This run uses the IHP SG13G2 PDK with a modified .lib file. The gates' delay, capacitance and power values were changed, so the results differ from those of the original IHP SG13G2. The other PDK files (.lef, .gds, wire RC) are unchanged.

**src/rtl/mips_pkg.sv**
```systemverilog
// Shared definitions for the instruction fetch slice.
// Holds the fetch FSM state enum, the instruction width and the default PC parameters.
package mips_pkg;

    localparam int INSTR_W = 32;

    localparam logic [31:0] RESET_PC_DEF = 32'h0000_0000;
    localparam logic [31:0] PC_STEP_DEF  = 32'd4;

    typedef enum logic [1:0] {
        ST_IDLE = 2'd0,
        ST_RUN  = 2'd1,
        ST_HALT = 2'd2
    } fetch_state_t;

endpackage

```
**src/rtl/ifetch_out_reg.sv**
```systemverilog
// IF/ID output register: a valid/ready holding stage with a flush input.
// Ports: clk, rst_n, flush, load, ready, d_instr, d_pc -> valid, instr, pc.
module ifetch_out_reg
    import mips_pkg::*;
(
    input  logic               clk,
    input  logic               rst_n,
    input  logic               flush,
    input  logic               load,
    input  logic               ready,
    input  logic [INSTR_W-1:0] d_instr,
    input  logic [31:0]        d_pc,
    output logic               valid,
    output logic [INSTR_W-1:0] instr,
    output logic [31:0]        pc
);

    // Payload only changes on load, so a stalled entry is never overwritten.
    always_ff @(posedge clk or negedge rst_n) begin
        if (!rst_n) begin
            valid <= 1'b0;
            instr <= '0;
            pc    <= '0;
        end else if (flush) begin
            valid <= 1'b0;
        end else if (load) begin
            valid <= 1'b1;
            instr <= d_instr;
            pc    <= d_pc;
        end else if (ready) begin
            valid <= 1'b0;
        end
    end

endmodule

```
**src/rtl/ifetch.sv**
```systemverilog
// Instruction fetch stage: PC register, IDLE/RUN/HALT control, zero-latency imem port.
// Ports: start/halt/redirect control in, imem_addr/imem_cmd, out_valid/out_ready handshake, status out.
module ifetch
    import mips_pkg::*;
#(
    parameter logic [31:0] RESET_PC = RESET_PC_DEF,
    parameter logic [31:0] PC_STEP  = PC_STEP_DEF
) (
    input  logic        clk,
    input  logic        rst_n,
    input  logic        start,
    input  logic        halt,
    input  logic        redirect_valid,
    input  logic [31:0] redirect_pc,
    output logic [31:0] imem_addr,
    input  logic [31:0] imem_cmd,
    output logic        out_valid,
    input  logic        out_ready,
    output logic [31:0] instr,
    output logic [31:0] instr_pc,
    output logic [31:0] fetch_count,
    output logic        misalign_err,
    output logic [1:0]  state_o
);

    fetch_state_t state, state_nx;
    logic [31:0]  pc;
    logic         fire;

    always_ff @(posedge clk or negedge rst_n) begin
        if (!rst_n) begin
            state <= ST_IDLE;
        end else begin
            state <= state_nx;
        end
    end

    // A redirect freezes the state; halt beats start.
    always_comb begin
        state_nx = state;
        fire     = 1'b0;
        if (!redirect_valid) begin
            unique case (state)
                ST_IDLE, ST_HALT: begin
                    if (start && !halt) begin
                        state_nx = ST_RUN;
                    end
                end
                ST_RUN: begin
                    if (halt) begin
                        state_nx = ST_HALT;
                    end else if (!out_valid || out_ready) begin
                        fire = 1'b1;
                    end
                end
                default: state_nx = ST_IDLE;
            endcase
        end
    end

    always_ff @(posedge clk or negedge rst_n) begin
        if (!rst_n) begin
            pc <= RESET_PC;
        end else if (redirect_valid) begin
            pc <= {redirect_pc[31:2], 2'b00};
        end else if (fire) begin
            pc <= pc + PC_STEP;
        end
    end

    always_ff @(posedge clk or negedge rst_n) begin
        if (!rst_n) begin
            misalign_err <= 1'b0;
        end else if (redirect_valid && (redirect_pc[1:0] != 2'b00)) begin
            misalign_err <= 1'b1;
        end
    end

    // Counts every handshake, even one that is flushed in the same cycle.
    always_ff @(posedge clk or negedge rst_n) begin
        if (!rst_n) begin
            fetch_count <= '0;
        end else if (out_valid && out_ready) begin
            fetch_count <= fetch_count + 32'd1;
        end
    end

    ifetch_out_reg u_out (
        .clk     (clk),
        .rst_n   (rst_n),
        .flush   (redirect_valid),
        .load    (fire),
        .ready   (out_ready),
        .d_instr (imem_cmd),
        .d_pc    (pc),
        .valid   (out_valid),
        .instr   (instr),
        .pc      (instr_pc)
    );

    assign imem_addr = pc;
    assign state_o   = state;

endmodule

```
**config.mk**
```make
export PLATFORM = ihp-sg13g2
export DESIGN_NAME = ifetch
export DESIGN_NICKNAME = d
export VERILOG_FILES = /design/src/rtl/mips_pkg.sv /design/src/rtl/ifetch_out_reg.sv /design/src/rtl/ifetch.sv
export SDC_FILE = /design/constraint.sdc
export NUM_CORES = 1
export LEC_CHECK = 0
export BUFFER_PORTS_ARGS = -buffer_cell sg13g2_buf_4
export CAP_MARGIN = 20
export CORE_MARGIN = 17
export CORE_UTILIZATION = 51
export CTS_CLUSTER_SIZE = 6
export DETAILED_ROUTE_END_ITERATION = 16
export HOLD_SLACK_MARGIN = 0.06
export LIB_FILES = /design/modified/sg13g2_stdcell_typ_1p20V_25C.lib
export PLACE_DENSITY = 0.84
export SLEW_MARGIN = 20
export SYNTH_ARGS = -nofsm -noshare
export SYNTH_HDL_FRONTEND = slang
export SYNTH_SLANG_ARGS = --single-unit
```
**constraint.sdc**
```tcl
create_clock -name clk -period 1.38 [get_ports clk]
set_clock_uncertainty 0.05 [all_clocks]
set_input_delay 0.207 -clock clk [delete_from_list [all_inputs] [get_ports clk]]
set_output_delay 0.207 -clock clk [all_outputs]
set_load 0.02 [all_outputs]
```
**ihp-sg13g2_excerpts/config.mk**
```make
# Some lines of ihp-sg13g2/config.mk
# A value set with ?= is a default, which the design's own settings replace.
export DONT_USE_CELLS += \
sg13g2_lgcp_1 \
sg13g2_sighold \
sg13g2_slgcp_1 \
sg13g2_dfrbp_2
export MIN_ROUTING_LAYER    ?= Metal2
export MAX_ROUTING_LAYER    ?= Metal5
```
**ihp-sg13g2_excerpts/tech.lef**
```lef
# Some lines of ihp-sg13g2/lef/sg13g2_tech.lef
LAYER Metal1
  TYPE ROUTING ;
  DIRECTION HORIZONTAL ;
  PITCH 0.42 ;
  WIDTH 0.16 ;
END Metal1
LAYER Metal2
  TYPE ROUTING ;
  DIRECTION VERTICAL ;
  PITCH 0.48 ;
  WIDTH 0.20 ;
END Metal2
LAYER Metal3
  TYPE ROUTING ;
  DIRECTION HORIZONTAL ;
  PITCH 0.42 ;
  WIDTH 0.20 ;
END Metal3
LAYER Metal4
  TYPE ROUTING ;
  DIRECTION VERTICAL ;
  PITCH 0.48 ;
  WIDTH 0.20 ;
END Metal4
LAYER Metal5
  TYPE ROUTING ;
  DIRECTION HORIZONTAL ;
  PITCH 0.42 ;
  WIDTH 0.20 ;
END Metal5
# Some lines of ihp-sg13g2/lef/sg13g2_stdcell.lef
SITE CoreSite
  CLASS CORE ;
  SIZE 0.48 BY 3.78 ;
END CoreSite
```
**ihp-sg13g2_excerpts/setRC.tcl**
```tcl
# Some lines of ihp-sg13g2/setRC.tcl
# Resistance in kohm and capacitance in pF, per um of wire. Final timing uses extracted values instead.
set_layer_rc -layer Metal2 -resistance 2.53519E-03 -capacitance 1.69121E-04
set_layer_rc -layer Metal3 -resistance 1.54329E-03 -capacitance 1.82832E-04
set_layer_rc -layer Metal4 -resistance 6.31424E-04 -capacitance 1.66454E-04
set_layer_rc -layer Metal5 -resistance 6.84051E-04 -capacitance 8.57431E-05
set_wire_rc -signal -resistance 2.07259E-03 -capacitance 1.73072E-04
set_wire_rc -clock -resistance 2.48603E-03 -capacitance 1.44812E-04
```
**ihp-sg13g2_excerpts/modified/cells.lib**
```liberty
/* Modified .lib (not the original IHP SG13G2 values) */
/* An excerpt, not the whole library; the values are the modified ones that the flow read. It holds,
   for a selection of cell families, the type with the most instances after synthesis of run 1. Some
   cells of the worst setup path after layout of run 1 are included. Some of that path's arcs have
   their delay table, with only the index points near the path's slews and loads. Where several
   tables fit an arc's edges, the slowest sets its delay; tables that set no delay on this path are
   left out. Further tables are examples, with their first few index points only. Everything else is
   left out. */
/* /design/modified/sg13g2_stdcell_typ_1p20V_25C.lib (modified) */
library (sg13g2_stdcell_typ_1p20V_25C) {
  delay_model : table_lookup;
  capacitive_load_unit (1,pf);
  leakage_power_unit : "1pW";
  time_unit : "1ns";
  voltage_unit : "1V";
  input_threshold_pct_fall : 50;
  input_threshold_pct_rise : 50;
  nom_voltage : 1.2;
  output_threshold_pct_fall : 50;
  output_threshold_pct_rise : 50;
  slew_lower_threshold_pct_fall : 20;
  slew_lower_threshold_pct_rise : 20;
  slew_upper_threshold_pct_fall : 80;
  slew_upper_threshold_pct_rise : 80;
  power_lut_template (POWER_7x7ds1) {
    variable_1 : input_transition_time;
    variable_2 : total_output_net_capacitance;
  }
  lu_table_template (TIMING_DELAY_7x7ds1) {
    variable_1 : input_net_transition;
    variable_2 : total_output_net_capacitance;
  }
  power_lut_template (passive_POWER_7x1ds1) {
    variable_1 : input_transition_time;
  }
  cell (sg13g2_a21oi_1) {
    area : 9.072;
    cell_leakage_power : 179.729;
    pin (Y) {
      direction : "output";
      function : "!((A1*A2)+B1)";
      timing () {
        related_pin : "A1";
        timing_sense : negative_unate;
        timing_type : combinational;
        cell_rise (TIMING_DELAY_7x7ds1) {
          index_1 ("0.0186, 0.0966");
          index_2 ("0.001, 0.0234");
          values ( \
            "0.0267388, 0.101861", \
            "0.0414092, 0.120362" \
          );
        }
      }
    }
    pin (A1) {
      direction : "input";
      capacitance : 0.00343587;
    }
    pin (A2) {
      direction : "input";
      capacitance : 0.00347642;
    }
    pin (B1) {
      direction : "input";
      capacitance : 0.00328125;
    }
  }
  cell (sg13g2_and2_1) {
    area : 9.072;
    cell_leakage_power : 191.278;
    pin (X) {
      direction : "output";
      function : "(A*B)";
    }
    pin (A) {
      direction : "input";
      capacitance : 0.0033816;
    }
    pin (B) {
      direction : "input";
      capacitance : 0.00337304;
    }
  }
  cell (sg13g2_and4_2) {
    area : 16.3296;
    pin (X) {
      direction : "output";
      function : "(A*B*C*D)";
      timing () {
        related_pin : "C";
        timing_sense : positive_unate;
        timing_type : combinational;
        cell_rise (TIMING_DELAY_7x7ds1) {
          index_1 ("0.0966, 0.174");
          index_2 ("0.001, 0.0468");
          values ( \
            "0.166069, 0.251584", \
            "0.186217, 0.272721" \
          );
        }
      }
    }
    pin (A) {
      direction : "input";
      capacitance : 0.00315698;
    }
    pin (B) {
      direction : "input";
      capacitance : 0.00331513;
    }
    pin (C) {
      direction : "input";
      capacitance : 0.00331222;
    }
    pin (D) {
      direction : "input";
      capacitance : 0.00332114;
    }
  }
  cell (sg13g2_buf_1) {
    area : 7.2576;
    cell_leakage_power : 92.6663;
    pin (X) {
      direction : "output";
      function : "A";
    }
    pin (A) {
      direction : "input";
      capacitance : 0.00301031;
    }
  }
  cell (sg13g2_dfrbpq_1) {
    area : 48.9888;
    cell_leakage_power : 663.671;
    pin (Q) {
      direction : "output";
      function : "IQ";
      timing () {
        related_pin : "CLK";
        timing_sense : non_unate;
        timing_type : rising_edge;
        cell_rise (TIMING_DELAY_7x7ds1) {
          index_1 ("0.0186, 0.0966");
          index_2 ("0.0234, 0.039");
          values ( \
            "0.192754, 0.230439", \
            "0.225941, 0.263727" \
          );
        }
      }
    }
    pin (CLK) {
      direction : "input";
      capacitance : 0.00271429;
      internal_power () {
        rise_power (passive_POWER_7x1ds1) {
          index_1 ("0.0186, 0.0966");
          values ( \
            "0.00751182, 0.00724914" \
          );
        }
      }
    }
    pin (D) {
      direction : "input";
      capacitance : 0.00139123;
    }
    pin (RESET_B) {
      direction : "input";
      capacitance : 0.00498493;
    }
    ff (IQ,IQN) {
      clear : "RESET_B'";
      clocked_on : "CLK";
      next_state : "D";
    }
  }
  cell (sg13g2_dlygate4sd3_1) {
    area : 16.3296;
    pin (X) {
      direction : "output";
      function : "A";
      timing () {
        related_pin : "A";
        timing_sense : positive_unate;
        timing_type : combinational;
        cell_rise (TIMING_DELAY_7x7ds1) {
          index_1 ("0.0186, 0.0966, 0.174");
          index_2 ("0.001, 0.0234");
          values ( \
            "0.310546, 0.38066", \
            "0.347102, 0.41725", \
            "0.374107, 0.44418" \
          );
        }
      }
    }
    pin (A) {
      direction : "input";
      capacitance : 0.00199733;
    }
  }
  cell (sg13g2_inv_1) {
    area : 5.4432;
    cell_leakage_power : 93.8748;
    pin (Y) {
      direction : "output";
      function : "!(A)";
      timing () {
        related_pin : "A";
        timing_sense : negative_unate;
        timing_type : combinational;
        cell_rise (TIMING_DELAY_7x7ds1) {
          index_1 ("0.0186, 0.0966, 0.174");
          index_2 ("0.001, 0.0234, 0.039");
          values ( \
            "0.0106936, 0.0441464, 0.0666312", \
            "0.0207134, 0.0662371, 0.0896178", \
            "0.0257188, 0.0837356, 0.109843" \
          );
        }
      }
    }
    pin (A) {
      direction : "input";
      capacitance : 0.00272408;
    }
  }
  cell (sg13g2_mux2_1) {
    area : 18.144;
    cell_leakage_power : 325.167;
    pin (X) {
      direction : "output";
      function : "(!S*A0)+(S*A1)";
      timing () {
        related_pin : "A0";
        timing_sense : positive_unate;
        timing_type : combinational;
        cell_rise (TIMING_DELAY_7x7ds1) {
          index_1 ("0.0186, 0.0966");
          index_2 ("0.001, 0.0234");
          values ( \
            "0.055989, 0.106037", \
            "0.081157, 0.13144" \
          );
        }
      }
      internal_power () {
        related_pin : "S";
        rise_power (POWER_7x7ds1) {
          index_1 ("0.0186, 0.0966");
          index_2 ("0.001, 0.0234, 0.039");
          values ( \
            "0.00644451, 0.00671473, 0.00673426", \
            "0.00637966, 0.00663618, 0.00667764" \
          );
        }
      }
    }
    pin (A0) {
      direction : "input";
      capacitance : 0.00375374;
    }
    pin (A1) {
      direction : "input";
      capacitance : 0.00389422;
    }
    pin (S) {
      direction : "input";
      capacitance : 0.00681792;
    }
  }
  cell (sg13g2_nand2_1) {
    area : 7.2576;
    cell_leakage_power : 109.682;
    pin (Y) {
      direction : "output";
      function : "!(A*B)";
    }
    pin (A) {
      direction : "input";
      capacitance : 0.0026262;
    }
    pin (B) {
      direction : "input";
      capacitance : 0.00271009;
    }
  }
  cell (sg13g2_nand4_1) {
    area : 10.8864;
    pin (Y) {
      direction : "output";
      function : "!(A*B*C*D)";
      timing () {
        related_pin : "B";
        timing_sense : negative_unate;
        timing_type : combinational;
        cell_fall (TIMING_DELAY_7x7ds1) {
          index_1 ("0.0186, 0.0966");
          index_2 ("0.001, 0.0234, 0.039");
          values ( \
            "0.0690865, 0.241722, 0.360386", \
            "0.0941914, 0.272788, 0.392034" \
          );
        }
      }
    }
    pin (A) {
      direction : "input";
      capacitance : 0.00261264;
    }
    pin (B) {
      direction : "input";
      capacitance : 0.00273941;
    }
    pin (C) {
      direction : "input";
      capacitance : 0.00275645;
    }
    pin (D) {
      direction : "input";
      capacitance : 0.0027294;
    }
  }
  cell (sg13g2_nor2b_1) {
    area : 9.072;
    pin (Y) {
      direction : "output";
      function : "!(A+!B_N)";
      timing () {
        related_pin : "B_N";
        timing_sense : positive_unate;
        timing_type : combinational;
        cell_rise (TIMING_DELAY_7x7ds1) {
          index_1 ("0.0966, 0.174");
          index_2 ("0.001, 0.0234, 0.039");
          values ( \
            "0.0706374, 0.15878, 0.219128", \
            "0.0850826, 0.173346, 0.233672" \
          );
        }
      }
    }
    pin (A) {
      direction : "input";
      capacitance : 0.00254343;
    }
    pin (B_N) {
      direction : "input";
      capacitance : 0.00197136;
    }
  }
  cell (sg13g2_nor4_1) {
    area : 10.8864;
    cell_leakage_power : 89.7856;
    pin (Y) {
      direction : "output";
      function : "!(A+B+C+D)";
    }
    pin (A) {
      direction : "input";
      capacitance : 0.00259847;
    }
    pin (B) {
      direction : "input";
      capacitance : 0.00261261;
    }
    pin (C) {
      direction : "input";
      capacitance : 0.00258593;
    }
    pin (D) {
      direction : "input";
      capacitance : 0.00246435;
    }
  }
  cell (sg13g2_o21ai_1) {
    area : 9.072;
    cell_leakage_power : 202.624;
    pin (Y) {
      direction : "output";
      function : "!((A1+A2)*B1)";
      timing () {
        related_pin : "A2";
        timing_sense : negative_unate;
        timing_type : combinational;
        cell_rise (TIMING_DELAY_7x7ds1) {
          index_1 ("0.0186, 0.0966");
          index_2 ("0.001, 0.0234");
          values ( \
            "0.0350903, 0.129818", \
            "0.0527384, 0.151195" \
          );
        }
      }
    }
    pin (A1) {
      direction : "input";
      capacitance : 0.00340527;
    }
    pin (A2) {
      direction : "input";
      capacitance : 0.00337401;
    }
    pin (B1) {
      direction : "input";
      capacitance : 0.00324173;
    }
  }
  cell (sg13g2_or4_1) {
    area : 14.5152;
    cell_leakage_power : 137.761;
    pin (X) {
      direction : "output";
      function : "(A+B+C+D)";
      timing () {
        related_pin : "A";
        timing_sense : positive_unate;
        timing_type : combinational;
        cell_rise (TIMING_DELAY_7x7ds1) {
          index_1 ("0.0186, 0.0966");
          index_2 ("0.001, 0.0234");
          values ( \
            "0.043232, 0.0878022", \
            "0.0708032, 0.115276" \
          );
        }
      }
    }
    pin (A) {
      direction : "input";
      capacitance : 0.00263961;
    }
    pin (B) {
      direction : "input";
      capacitance : 0.00254709;
    }
    pin (C) {
      direction : "input";
      capacitance : 0.00251368;
    }
    pin (D) {
      direction : "input";
      capacitance : 0.00242994;
    }
  }
  cell (sg13g2_tielo) {
    area : 7.2576;
    cell_leakage_power : 85.615;
    pin (L_LO) {
      direction : "output";
      function : "0";
    }
  }
  cell (sg13g2_xnor2_1) {
    area : 14.5152;
    cell_leakage_power : 222.034;
    pin (Y) {
      direction : "output";
      function : "!(A^B)";
      internal_power () {
        related_pin : "B";
        rise_power (POWER_7x7ds1) {
          index_1 ("0.0186, 0.0966, 0.174");
          index_2 ("0.001, 0.0234");
          values ( \
            "0.00684101, 0.00681258", \
            "0.00655102, 0.0066866", \
            "0.00655582, 0.00669859" \
          );
        }
      }
    }
    pin (A) {
      direction : "input";
      capacitance : 0.00742076;
    }
    pin (B) {
      direction : "input";
      capacitance : 0.00671657;
    }
  }
  cell (sg13g2_xor2_1) {
    area : 14.5152;
    pin (X) {
      direction : "output";
      function : "(A^B)";
      timing () {
        related_pin : "B";
        timing_sense : positive_unate;
        timing_type : combinational;
        when : "!A";
        cell_fall (TIMING_DELAY_7x7ds1) {
          index_1 ("0.0186, 0.0966, 0.174, 0.3294");
          index_2 ("0.001, 0.0234");
          values ( \
            "0.0412919, 0.0723568", \
            "0.0572108, 0.0890123", \
            "0.0680508, 0.100653", \
            "0.0834192, 0.117612" \
          );
        }
      }
    }
    pin (A) {
      direction : "input";
      capacitance : 0.00758376;
    }
    pin (B) {
      direction : "input";
      capacitance : 0.00677901;
    }
  }
}
```
# results with the modified .lib
# The excerpt's cells in the synthesized netlist of run 1
# synth_cell_usage
cell_type	n	area_um2
dfrbpq_1	128	6270.6
mux2_1	64	1161.2
nand2_1	52	377.4
xnor2_1	41	595.1
o21ai_1	35	317.5
xor2_1	20	290.3
buf_1	19	137.9
nand4_1	17	185.1
and2_1	14	127.0
nor4_1	11	119.8
inv_1	7	38.1
nor2b_1	4	36.3
or4_1	1	14.5
a21oi_1	1	9.1
tielo	1	7.3
other types (10)	58	642.3
all cells	473	10329.4

# Cell delays on the worst setup path of the routed design of run 1
# Extracted parasitics: loads include the wires, and delays are computed at the effective capacitance, not at the whole load.
# layout_path_start
kind	reg2reg
launch_clk_at_ns	0.3532
# layout_path_arcs
cell_type	arc	edges	wire_delay_in_ns	input_slew_ns	output_load_pF	arc_delay_ns	t_out_ns
dfrbpq_1	CLK->Q	rise->rise	0.0000	0.0204	0.0306	0.2108	0.5640
nor2b_1	B_N->Y	rise->rise	0.0001	0.1129	0.0151	0.1292	0.6933
and4_2	C->X	rise->rise	0.0001	0.0967	0.0175	0.1967	0.8902
nand4_1	B->Y	rise->fall	0.0003	0.0585	0.0109	0.1596	1.0500
xor2_1	B->X	fall->fall	0.0002	0.1511	0.0054	0.0712	1.1214
o21ai_1	A2->Y	fall->rise	0.0000	0.0369	0.0078	0.0683	1.1897
dlygate4sd3_1	A->X	rise->rise	0.0001	0.0663	0.0064	0.3498	1.5396
# layout_capture
arrival_ns	1.5397
t_required_ns	1.5792
path_slack_ns	0.0395

# results with the modified .lib
==> results of run 1 <==
kinds of logic after synthesis:
logic type,Yosys count
other,1
flip-flops,128
AND/OR/NAND/NOR,147
XOR/XNOR,61
AO/OA/AOI/OAI,36
buffers and inverters,36
multiplexers,64
registers in the layout, summed over array words and instances (netlist names):
name,flops
u_out.instr,32
fetch_count,32
state_o,2
misalign_err,1
imem_addr,30
u_out.pc,30
u_out.valid,1
cell type report:
type	count	area share
flip-flops and latches	128	0.3886
repair buffers	329	0.2815
clock buffers	49	0.09321
inverters	7	0.002361
tie cells	4	0.001799
multi-input cells	308	0.2325
layer usage:
metal / vias to the layer above / GRT usage / share of wire
Metal3: 101 / 0.1667 / 0.41
Metal4: 0 / 0 / 0.022
Metal5: - / 0 / 0
Metal1: 2443 / - / -
Metal2: 2271 / 0.3116 / 0.56
power breakdown:
| part | switching (W) | internal [W] |
|---|---|---|
| clock | 0.00156 | 0.00272 |
| combinational | 0.00132 | 0.00130 |
| sequential | 0.000581 | 0.00435 |
layout by cell type (no fill, tap or decap), types with 16 or more instances in the layout:
| cell type | n |
|---|---|
| buf_4 | 199 |
| dfrbpq_1 | 128 |
| dlygate4sd3_1 | 73 |
| mux2_1 | 64 |
| nand2_1 | 52 |
| buf_1 | 46 |
| xnor2_1 | 41 |
| o21ai_1 | 35 |
| buf_8 | 35 |
| xor2_1 | 20 |
| nand4_1 | 17 |
| buf_16 | 16 |
how the worst min path moves through the flow:
stage	to	startpoint	slack, ns
CTS	u_out.pc[22]$_DFFE_PN0P_	rst_n	0.12
global placement	fetch_count[31]$_DFFE_PN0P_	fetch_count[31]$_DFFE_PN0P_	0.17
finish	fetch_count[12]$_DFFE_PN0P_	fetch_count[12]$_DFFE_PN0P_	0.19
detailed placement	fetch_count[26]$_DFFE_PN0P_	fetch_count[26]$_DFFE_PN0P_	0.18
global route	fetch_count[22]$_DFFE_PN0P_	fetch_count[22]$_DFFE_PN0P_	0.20
floorplan	fetch_count[31]$_DFFE_PN0P_	fetch_count[31]$_DFFE_PN0P_	0.20
through the flow:
stage,setup WS (ns),TNS (ns),util,hold slack [ns]
floorplan,0.1311,0,-,0.2004
global placement,0.1094,0,0.6778,0.1706
detailed placement,0.1054,0,0.6778,0.1810
CTS,0.07531,0,0.8139,0.1171
global route,-0.01545,-0.01545,0.8148,0.1957
finish,0.03952,0,0.8148,0.1895
what timing repair did:
item / in CTS / in global routing
endpoints found under the hold margin: 68 / 4
hold buffers: 73 / 1
resized for setup: 0 / 2
setup buffers: 0 / 2
setup endpoints to repair: 0 / 1
==> flow_metrics.tcl, run 1 <==
set metrics [dict create \
    vdd_drop_max_uv 26230 \
    cts_root_buffer "buf_8" \
    hold_class "register to register" \
    finalHoldViolCount 0 \
    cts.clk_slew.worst_paths_ns 0.02 \
    fp.dieH_um 176.3 \
    worstReg2RegEnd "imem_addr[13]$_DFFE_PN0P_" \
    worstSetupEndpoint "imem_addr[13]$_DFFE_PN0P_" \
    syn2layout_area_growth_pct 56.23 \
    ys_top_cells_by_area "dfrbpq_1 61%, mux2_1 11%, xnor2_1 5.8%" \
    routed-wl-metal3_um 10880 \
    antenna_found_initial 0 \
    synth_mux_area_frac 0.1124 \
    finalNetCount 897 \
    crit_chain "nor2b_1 -> and4_2 -> nand4_1 -> xor2_1 -> o21ai_1 -> dlygate4sd3_1" \
    tapCellCount 0 \
    fin_crit_ns 1.340 \
    h-tree-depth 5 \
    drv_cap 0 \
    seq_area_sq_um 6271 \
    grt_usage 0.1154 \
    worst-path-buf-inv 1 \
    grt_max_degree 17 \
    synth_top_area_cell "dfrbpq_1" \
    drv_slew 0 \
    dp_hpwl_um 17520 \
    synth_seq_cells 128 \
    antenna_left 0 \
    fillCellCount 603 \
    synth_top_area_frac 0.6071 \
    synth_compound_area_frac 0.03162 \
    clock_path_buffers 3 \
    stdcell_count 825 \
    ys_seq_area_frac 0.6071 \
    synth_xor_xnor_area_share 0.08572 \
    grt_pass1_wl_um 39980 \
    io_pins 202 \
    n_antenna_cell 0 \
    dp.cells 701 \
    cts_tree "built" \
    setup.worst_path.end_class "register" \
    reg2reg_slack_ns 0.04 \
    cellLeakagePower_nw 514.1 \
    wl_um 26230 \
    final_cell_area_sq_um 16140 \
    r2r-start "state_o[0]$_DFFE_PN0P_" \
    post_drt_wl_per_cell_um 31.79 \
    slew_headroom 0.8999 \
    multi_input_area_sq_um 3752 \
    cpMaxStageDelayCell "dlygate4sd3_1" \
    drv_fanout 1 \
    drtPass1Iterations 4 \
    metal2_length_um 14750 \
    grt_pass1_vias 5177 \
    worstSetupStartpointType "register" \
    syn-instance-count 473 \
    row_count 37 \
    arrival_ns 1.54 \
    hold_path_depth 1 \
    crit_start "state_o[0]$_DFFE_PN0P_" \
    first_iter_violations 275 \
    synth.cell_area_sq_um 10330 \
    cts_buffers 49 \
    routed_via_density 5.836 \
    path_class "register to register" \
    r2r_cells 6 \
    syn_area_per_cell_sq_um 21.84 \
    max_freq_mhz 746.0 \
    dieArea_sq_um 31090 \
    violations "fanout limit" \
    overflow 0 \
    place_area_sq_um 13420 \
    vias 4815 \
    synth-simple-area-share 0.1333 \
    wl_metal4_um 589 \
    drcViolationCount 0 \
    finalPower_w 0.01183 \
    initial_core_util 0.5216 \
    ys_warn_count 1 \
    core_region_area_sq_um 19800 \
    synthMostInstantiatedCell "dfrbpq_1" \
    powerDensity_nw_per_um2 733.1 \
    required_ns 1.58 \
    worst-path-stages 6 \
    synthFlopType "dfrbpq_1" \
    cp_top_family "simple AND/OR/NAND/NOR gates" \
    slowest_delay_ns 0.35 \
    drive_above_1_share 0.3164 \
    io_buffer_count 197 \
    worst_pin_slew_ns 0.2510 \
    status "complete, but fails checks" \
    clkLatencyLatePin_ns 0.37 \
    synth_comb_area_leader "simple AND/OR/NAND/NOR gates" \
    fin_crit_sh 0.9714 \
    ys_types 25 \
    finalSetupViolCount 0 \
    synth_common_cells "128 x dfrbpq_1, 64 x mux2_1, 52 x nand2_1" \
    place_congestion 0.5751 \
    worst-path-max-fanout 6 \
    die_w_um 176.3 \
    clock_sinks 128 \
]
Power figures use the tool's default switching activity.
==> inputs of run 2 (changes only) <==
--- a/config.mk
+++ b/config.mk
@@ -5,15 +5,15 @@
 export SDC_FILE = /design/constraint.sdc
 export NUM_CORES = 1
 export LEC_CHECK = 0
+export ABC_AREA = 1
 export BUFFER_PORTS_ARGS = -buffer_cell sg13g2_buf_4
-export CAP_MARGIN = 20
 export CORE_MARGIN = 17
-export CORE_UTILIZATION = 51
+export CORE_UTILIZATION = 52
 export CTS_CLUSTER_SIZE = 6
 export DETAILED_ROUTE_END_ITERATION = 16
 export HOLD_SLACK_MARGIN = 0.06
 export LIB_FILES = /design/modified/sg13g2_stdcell_typ_1p20V_25C.lib
-export PLACE_DENSITY = 0.84
+export PLACE_DENSITY = 0.85
 export SLEW_MARGIN = 20
 export SYNTH_ARGS = -nofsm -noshare
 export SYNTH_HDL_FRONTEND = slang
# results with the modified .lib
==> run 2 against run 1 <==
Against the previous run:
- register-to-register slack got worse by 0.47 ns
- the run ends with fanout limit, setup timing unresolved
- worst hold slack got worse by 0.12 ns
- sequential share of layout area decreased by 2.7 points
- maximum frequency decreased by 26%
- largest power group unchanged
- first-iteration DRC count increased by 96%
- utilization increased by 6.2 points
- non-clock buffer count increased by 98
==> flow_metrics.tcl, run 2 <==
set metrics [dict create \
    status "complete, but fails checks" \
    violations "fanout limit, setup timing" \
    finalSetupViolCount 19 \
    row_count 37 \
    p_switching_w 0.004516 \
    synth.cell_area_sq_um 10480 \
    grt_usage 0.1415 \
    clkPwrFrac 0.328 \
    initial_core_util 0.5292 \
    synth_mux_area_frac 0.06233 \
    whs_endpoint "fetch_count[2]$_DFFE_PN0P_" \
    fin_crit_sh 1.311 \
    reg2reg_slack_ns -0.43 \
    ys_warn_count 1 \
    arrival_ns 2.01 \
    grt_pass1_wl_um 49410 \
    wl_um 34380 \
    drv_slew 0 \
    rsz0062_at_grt "true" \
    drtPass1Iterations 5 \
    crit_top_cell "nor4_2" \
    finalNetCount 1104 \
    post_drt_wl_per_cell_um 33.25 \
    fin_crit_ns 1.810 \
    hold_path_depth 5 \
    dp_hpwl_um 19720 \
    stdcell_count 1034 \
    worst_pin_slew_ns 0.4090 \
    crit_chain "nand2_2 -> nor4_2 -> buf_1 -> inv_2 -> nor4_2 -> inv_2 -> nor4_2 -> inv_2 -> nor4_2 -> inv_2 -> nor4_2 -> inv_2 -> nor4_2 -> inv_2 -> nor4_2 -> nand2_2 -> buf_1 -> buf_2 -> nor3_2 -> nor2_1 -> nor3_2 -> a221oi_1 -> inv_1" \
    path_class "register to register" \
    antenna_left 0 \
    synthMostInstantiatedCell "dfrbpq_1" \
    power_frac_comb 0.284 \
    finalPower_w 0.01333 \
    synth_comb_area_leader "simple AND/OR/NAND/NOR gates" \
    mostFrequentLayoutCells "197 x buf_4, 142 x buf_1, 120 x dfrbpq_1" \
    biggestRegsByFlops "fetch_count: 32 flops, u_out.instr: 32 flops" \
    synth_top_area_frac 0.5984 \
    cpMaxStageDelayCell "dfrbpq_2" \
    synth_xor_xnor_area_share 0.04017 \
    antenna_found_initial 0 \
    ys_types 27 \
    r2r_cells 23 \
    syn-instance-count 576 \
    synth-simple-area-share 0.1413 \
    fp.dieH_um 176.0 \
    cellLeakagePower_nw 414.3 \
    worstReg2RegEnd "imem_addr[29]$_DFFE_PN0P_" \
    cts_tree "built" \
    clock_sinks 128 \
    ys_top_cells_by_area "dfrbpq_1 60%, mux2_1 6.2%, inv_1 5.7%" \
    synth_compound_area_frac 0.08048 \
    grt_max_degree 17 \
    h-tree-depth 5 \
    drcViolationCount 0 \
    ys_seq_area_frac 0.5984 \
    max_freq_mhz 552.6 \
    seqPwrFrac 0.387 \
    vdd_drop_max_uv 11340 \
    synth_seq_cells 128 \
    p_int_w 0.008812 \
    tapCellCount 0 \
    worst-path-max-fanout 3 \
    hp-start "out_ready" \
    powerDensity_nw_per_um2 767.5 \
    setup_tns_ns -4.445 \
    syn2layout_area_growth_pct 65.70 \
    required_ns 1.58 \
    clock_path_buffers 3 \
    setup.worst_path.end_class "register" \
    finalHoldViolCount 0 \
    dieArea_sq_um 30960 \
    syn_area_per_cell_sq_um 18.19 \
    drv_cap 0 \
    io_pins 202 \
    slew_headroom 0.8369 \
    grt_pass1_vias 6363 \
    synth_top_area_cell "dfrbpq_1" \
    hold_class "input pin to register" \
    r2r-start "imem_addr[3]$_DFFE_PN0P_" \
    cts_buffers 49 \
    io_buffer_count 197 \
    final_common_cell "buf_4" \
    slowest_delay_ns 0.17 \
    drv_fanout 1 \
    routed_via_density 6.237 \
    overflow 0 \
    fillCellCount 505 \
    synthFlopType "dfrbpq_1" \
    utilization 0.8769 \
    first_iter_violations 539 \
    cts.clk_slew.worst_paths_ns 0.02 \
    synth_common_cells "128 x dfrbpq_1, 109 x inv_1, 79 x nor2_1" \
    cts_root_buffer "buf_8" \
    core_region_area_sq_um 19800 \
    crit_start "imem_addr[3]$_DFFE_PN0P_" \
    dp.cells 848 \
    n_antenna_cell 0 \
    worstSetupStartpointType "register" \
    die_w_um 176.0 \
    place_congestion 0.5573 \
    drive_above_1_share 0.3269 \
    swShare 0.3388 \
    clkLatencyLatePin_ns 0.36 \
    vias 6449 \
    finalWorstSetupSlack_ns -0.4296 \
]
## run 2: cell types whose count changed in the layout (fill, tap and decap cells not counted), sizes merged, moves of 14 or more
cell / before / now
nor3: 7 / 46
nand2: 52 / 16
inv: 7 / 117
xor2: 20 / 3
mux2: 64 / 36
o21ai: 35 / 5
nor2: 4 / 79
a221oi: 0 / 22
xnor2: 41 / 26
buf: 305 / 407
a21oi: 1 / 41
nand4: 17 / 1
and2: 14 / 0
## run 2: timing repair
| action | CTS | global route |
|---|---|---|
| gates cloned | 0 | 0 |
| endpoints found under the hold margin | 66 | 0 |
| endpoints found under the setup margin | 13 | 42 |
| setup buffers | 72 | 26 |
| hold buffers | 69 | 0 |
| resized for setup | 16 | 44 |
| pin swaps | 5 | 15 |
## run 2: worst max-delay path: cells and delay by family (launching register included)
family,cells,cell delay [ns]
and+or+nand+nor,12,1.03
buffers and inverters,10,0.46
AOI/OAI and AO/OA,1,0.02
DFF,1,0.17
## run 2: through the flow
stage | worst slack (ns) | hold WS (ns) | cell area, sq um
6_report | -0.4296 | 0.07202 | 17370
5_1_grt | -0.5464 | 0.05007 | 17370
4_1_cts | -0.2076 | 0.06525 | 17220
3_5_place_dp | -0.2678 | 0.1687 | 13970
3_3_place_gp | -0.1673 | 0.1674 | 13970
2_1_floorplan | -0.07592 | 0.1978 | 10520
## run 2: worst max path at each step
stage / endpoint / depth (start not counted)
after CTS: imem_addr[31]$_DFFE_PN0P_ / 22
after global routing: imem_addr[29]$_DFFE_PN0P_ / 23
final: imem_addr[29]$_DFFE_PN0P_ / 23
after global placement: imem_addr[31]$_DFFE_PN0P_ / 22
after detailed placement: imem_addr[31]$_DFFE_PN0P_ / 22
after floorplan: imem_addr[31]$_DFFE_PN0P_ / 22
## run 2: area by class of cell
type	count	area [sq um]	area share
tie	4	29.03	0.001672
timing repair buffer	427	5247	0.3022
multi-input combinational	309	3638	0.2095
sequential	128	6285	0.3619
inverter	115	651.4	0.03751
clock inverter	2	10.89	0.0006269
clock buffer	49	1504	0.08662
## run 2: logic make-up (layout without fill, tap and decap cells)
family                    Yosys count  count (layout)
muxes                              36              36
xor gates and xnor gates           29              29
DFF                               128             128
and+or+nand+nor                   167             167
other                               1               4
buffers and inverters             138             593
AOI/OAI and AO/OA                  77              77
## run 2: power groups by stage
stage                     clock network, W  logic [W]  registers (W)
final                              0.00438    0.00379        0.00516
after global routing               0.00455    0.00404        0.00523
after CTS                          0.00431    0.00360        0.00507
after detailed placement                 0    0.00338        0.00507
after global placement                   0    0.00328        0.00503
after floorplan                          0   0.000867        0.00556
## run 2: routing by layer
layer / wire [um] / part of all wire / track usage / up-vias
Metal3: 13350 / 0.39 / 0.1909 / 392
Metal4: 2559 / 0.074 / 0.01065 / 2
Metal1: - / - / - / 2910
Metal5: 0 / 0 / 0 / -
Metal2: 18470 / 0.54 / 0.3891 / 3145
==> inputs of run 3 (changes only) <==
--- a/config.mk
+++ b/config.mk
@@ -11,6 +11,7 @@
 export CORE_UTILIZATION = 52
 export CTS_CLUSTER_SIZE = 6
 export DETAILED_ROUTE_END_ITERATION = 16
+export GPL_TIMING_DRIVEN = 0
 export HOLD_SLACK_MARGIN = 0.06
 export LIB_FILES = /design/modified/sg13g2_stdcell_typ_1p20V_25C.lib
 export PLACE_DENSITY = 0.85
# results with the modified .lib
==> run 3 against run 2 <==
Against the previous run:
- the run still ends with fanout limit, setup timing unresolved
- setup slack improved by 0.16 ns
- first-iteration DRC count decreased by 17%
- utilization shrank 2.3 points
- global-route usage decreased by 0.58 points
- worst hold slack better by 0.063 ns
- power is 1.2% lower
- die area stayed put
- routed wire length decreased by 4.0%
- via count fell by 5.8%
- critical path type unchanged
==> flow_metrics.tcl, run 3 (synthesis results as in run 2) <==
set metrics [dict create \
    status "complete, but fails checks" \
    violations "fanout limit, setup timing" \
    cts.clk_slew.worst_paths_ns 0.02 \
    drv_fanout 1 \
    die_w_um 176.0 \
    antenna_found_initial 0 \
    seq_area_sq_um 6285 \
    n_antenna_cell 0 \
    drcViolationCount 0 \
    finalHoldViolCount 0 \
    grt_pass1_wl_um 46920 \
    initial_core_util 0.5292 \
    vias 6072 \
    setup.worst_path.end_class "register" \
    finalSetupViolCount 15 \
    post_drt_wl_per_cell_um 33.26 \
    tapCellCount 0 \
    syn2layout_area_growth_pct 61.31 \
    drtPass1Iterations 4 \
    clock_sinks 128 \
    worst_pin_slew_ns 0.2839 \
    routed_via_density 6.121 \
    required_ns 1.60 \
    crit_chain "nand2_2 -> nor4_2 -> inv_2 -> nor4_2 -> inv_2 -> nor4_2 -> inv_2 -> nor4_2 -> inv_2 -> nor4_2 -> inv_2 -> nor4_2 -> inv_2 -> nor4_2 -> nand2_2 -> nor4_2 -> buf_1 -> a21oi_1 -> nor2b_1 -> inv_1" \
    powerDensity_nw_per_um2 778.7 \
    io_pins 202 \
    pre_cts_ws_ns -0.3392 \
    grt_pass1_vias 5941 \
    rsz0062_at_grt "true" \
    fin_crit_sh 1.195 \
    cts_root_buffer "buf_8" \
    finalWorstSetupSlack_ns -0.2694 \
    cp_top_family "simple AND/OR/NAND/NOR gates" \
    first_iter_violations 449 \
    cts_buffers 49 \
    grt_usage 0.1357 \
    final_common_cell "buf_4" \
    h-tree-depth 5 \
    dieArea_sq_um 30960 \
    grt_max_degree 17 \
    vdd_drop_max_uv 11040 \
    cts_tree "built" \
    wl_um 32990 \
    clkLatencyLatePin_ns 0.37 \
    row_count 37 \
    fin_crit_ns 1.649 \
    finalNetCount 1062 \
    dp_hpwl_um 20420 \
    overflow 0 \
    slew_headroom 0.8868 \
    antenna_left 0 \
    core_region_area_sq_um 19800 \
    fp.dieH_um 176.0 \
    drv_slew 0 \
    arrival_ns 1.87 \
    dp.cells 815 \
    io_buffer_count 196 \
    hold_slack_ns 0.1348 \
    slowest_delay_ns 0.18 \
    biggestRegsByFlops "fetch_count: 32 flops, u_out.instr: 32 flops" \
    worst-path-max-fanout 4 \
    max_freq_mhz 606.3 \
    place_congestion 0.5562 \
    multi_input_area_sq_um 3534 \
    stdcell_count 992 \
    mostFrequentLayoutCells "197 x buf_4, 120 x dfrbpq_1, 105 x inv_1" \
    fillCellCount 586 \
    worst-path-buf-inv 8 \
    crit_top_cell "nor4_2" \
    finalPower_w 0.01316 \
    cellLeakagePower_nw 436.5 \
    hold_class "input pin to register" \
    worstSetupStartpointType "register" \
    path_class "register to register" \
    drv_cap 0 \
    cpMaxStageDelayCell "dfrbpq_2" \
    clock_path_buffers 3 \
    drive_above_1_share 0.3226 \
]
-- run 3: cell count changes in the layout (fill, tap and decap cells not counted), moves of 4 or more --
cell	before	now
buf_2	15	19
buf_8	37	33
nor3_2	20	11
nor3_1	26	35
nor2_2	9	3
buf_1	142	99
nor2_1	70	76
-- run 3: power breakdown --
group / internal (W) / switching (W) / total, W
Clock: 0.00272 / 0.00165 / 0.00437
Combinational: 0.00155 / 0.00206 / 0.00361
Sequential: 0.00448 / 0.000698 / 0.00518
Total: 0.00875 / 0.00441 / 0.0132
-- run 3: metal layers --
metal / track usage / wire, um
Metal2: 0.3742 / 18200
Metal3: 0.1838 / 12960
Metal4: 0.008167 / 1833
Metal5: 0 / 0
-- run 3: through the flow --
stage / util / setup TNS (ns) / area [sq um]
3_5_place_dp: 0.6893 / -3.703 / 13650
2_1_floorplan: - / -0.1685 / 10520
3_3_place_gp: 0.6747 / -1.871 / 13360
5_1_grt: 0.8536 / -3.840 / 16900
6_report: 0.8536 / -2.064 / 16900
4_1_cts: 0.8418 / -1.460 / 16670
-- run 3: repair_timing --
action,4_1_cts,5_1_grt
hold buffers,70,0
gates cloned,0,0
setup endpoints to repair,25,51
setup buffers,43,34
pin swaps,9,12
endpoints found under the hold margin,73,0
resized for setup,14,36
-- run 3: cell type report --
type | count | share of cell area
flip-flops and latches | 128 | 0.3718
repair buffers | 362 | 0.2796
multi-input cells | 309 | 0.2091
clock buffers | 49 | 0.08898
inverters | 115 | 0.03832
plain buffers | 23 | 0.009874
tie cells | 4 | 0.001717
clock inverters | 2 | 0.0006440
-- run 3: tightest hold or removal path, stage by stage --
cell	delay, ns
buf_4	0.05
nor2_1	0.08
nor2_1	0.06
a21oi_1	0.07
a221oi_1	0.04
-- run 3: worst paths after layout --
check / from / slack (ns) / endpoint / depth (start not counted)
hold reg to reg: u_out.pc[2]$_DFFE_PN0P_ / 0.18 / u_out.pc[2]$_DFFE_PN0P_ / 2
hold / removal: out_ready / 0.13 / imem_addr[4]$_DFFE_PN0P_ / 5
max in group asynchronous: rst_n / 0.63 / fetch_count[8]$_DFFE_PN0P_ / 4
setup / recovery: imem_addr[2]$_DFFE_PN0P_ / -0.27 / imem_addr[30]$_DFFE_PN0P_ / 20
min in group asynchronous: rst_n / 0.30 / u_out.pc[24]$_DFFE_PN0P_ / 3
setup reg to reg: imem_addr[2]$_DFFE_PN0P_ / -0.27 / imem_addr[30]$_DFFE_PN0P_ / 20
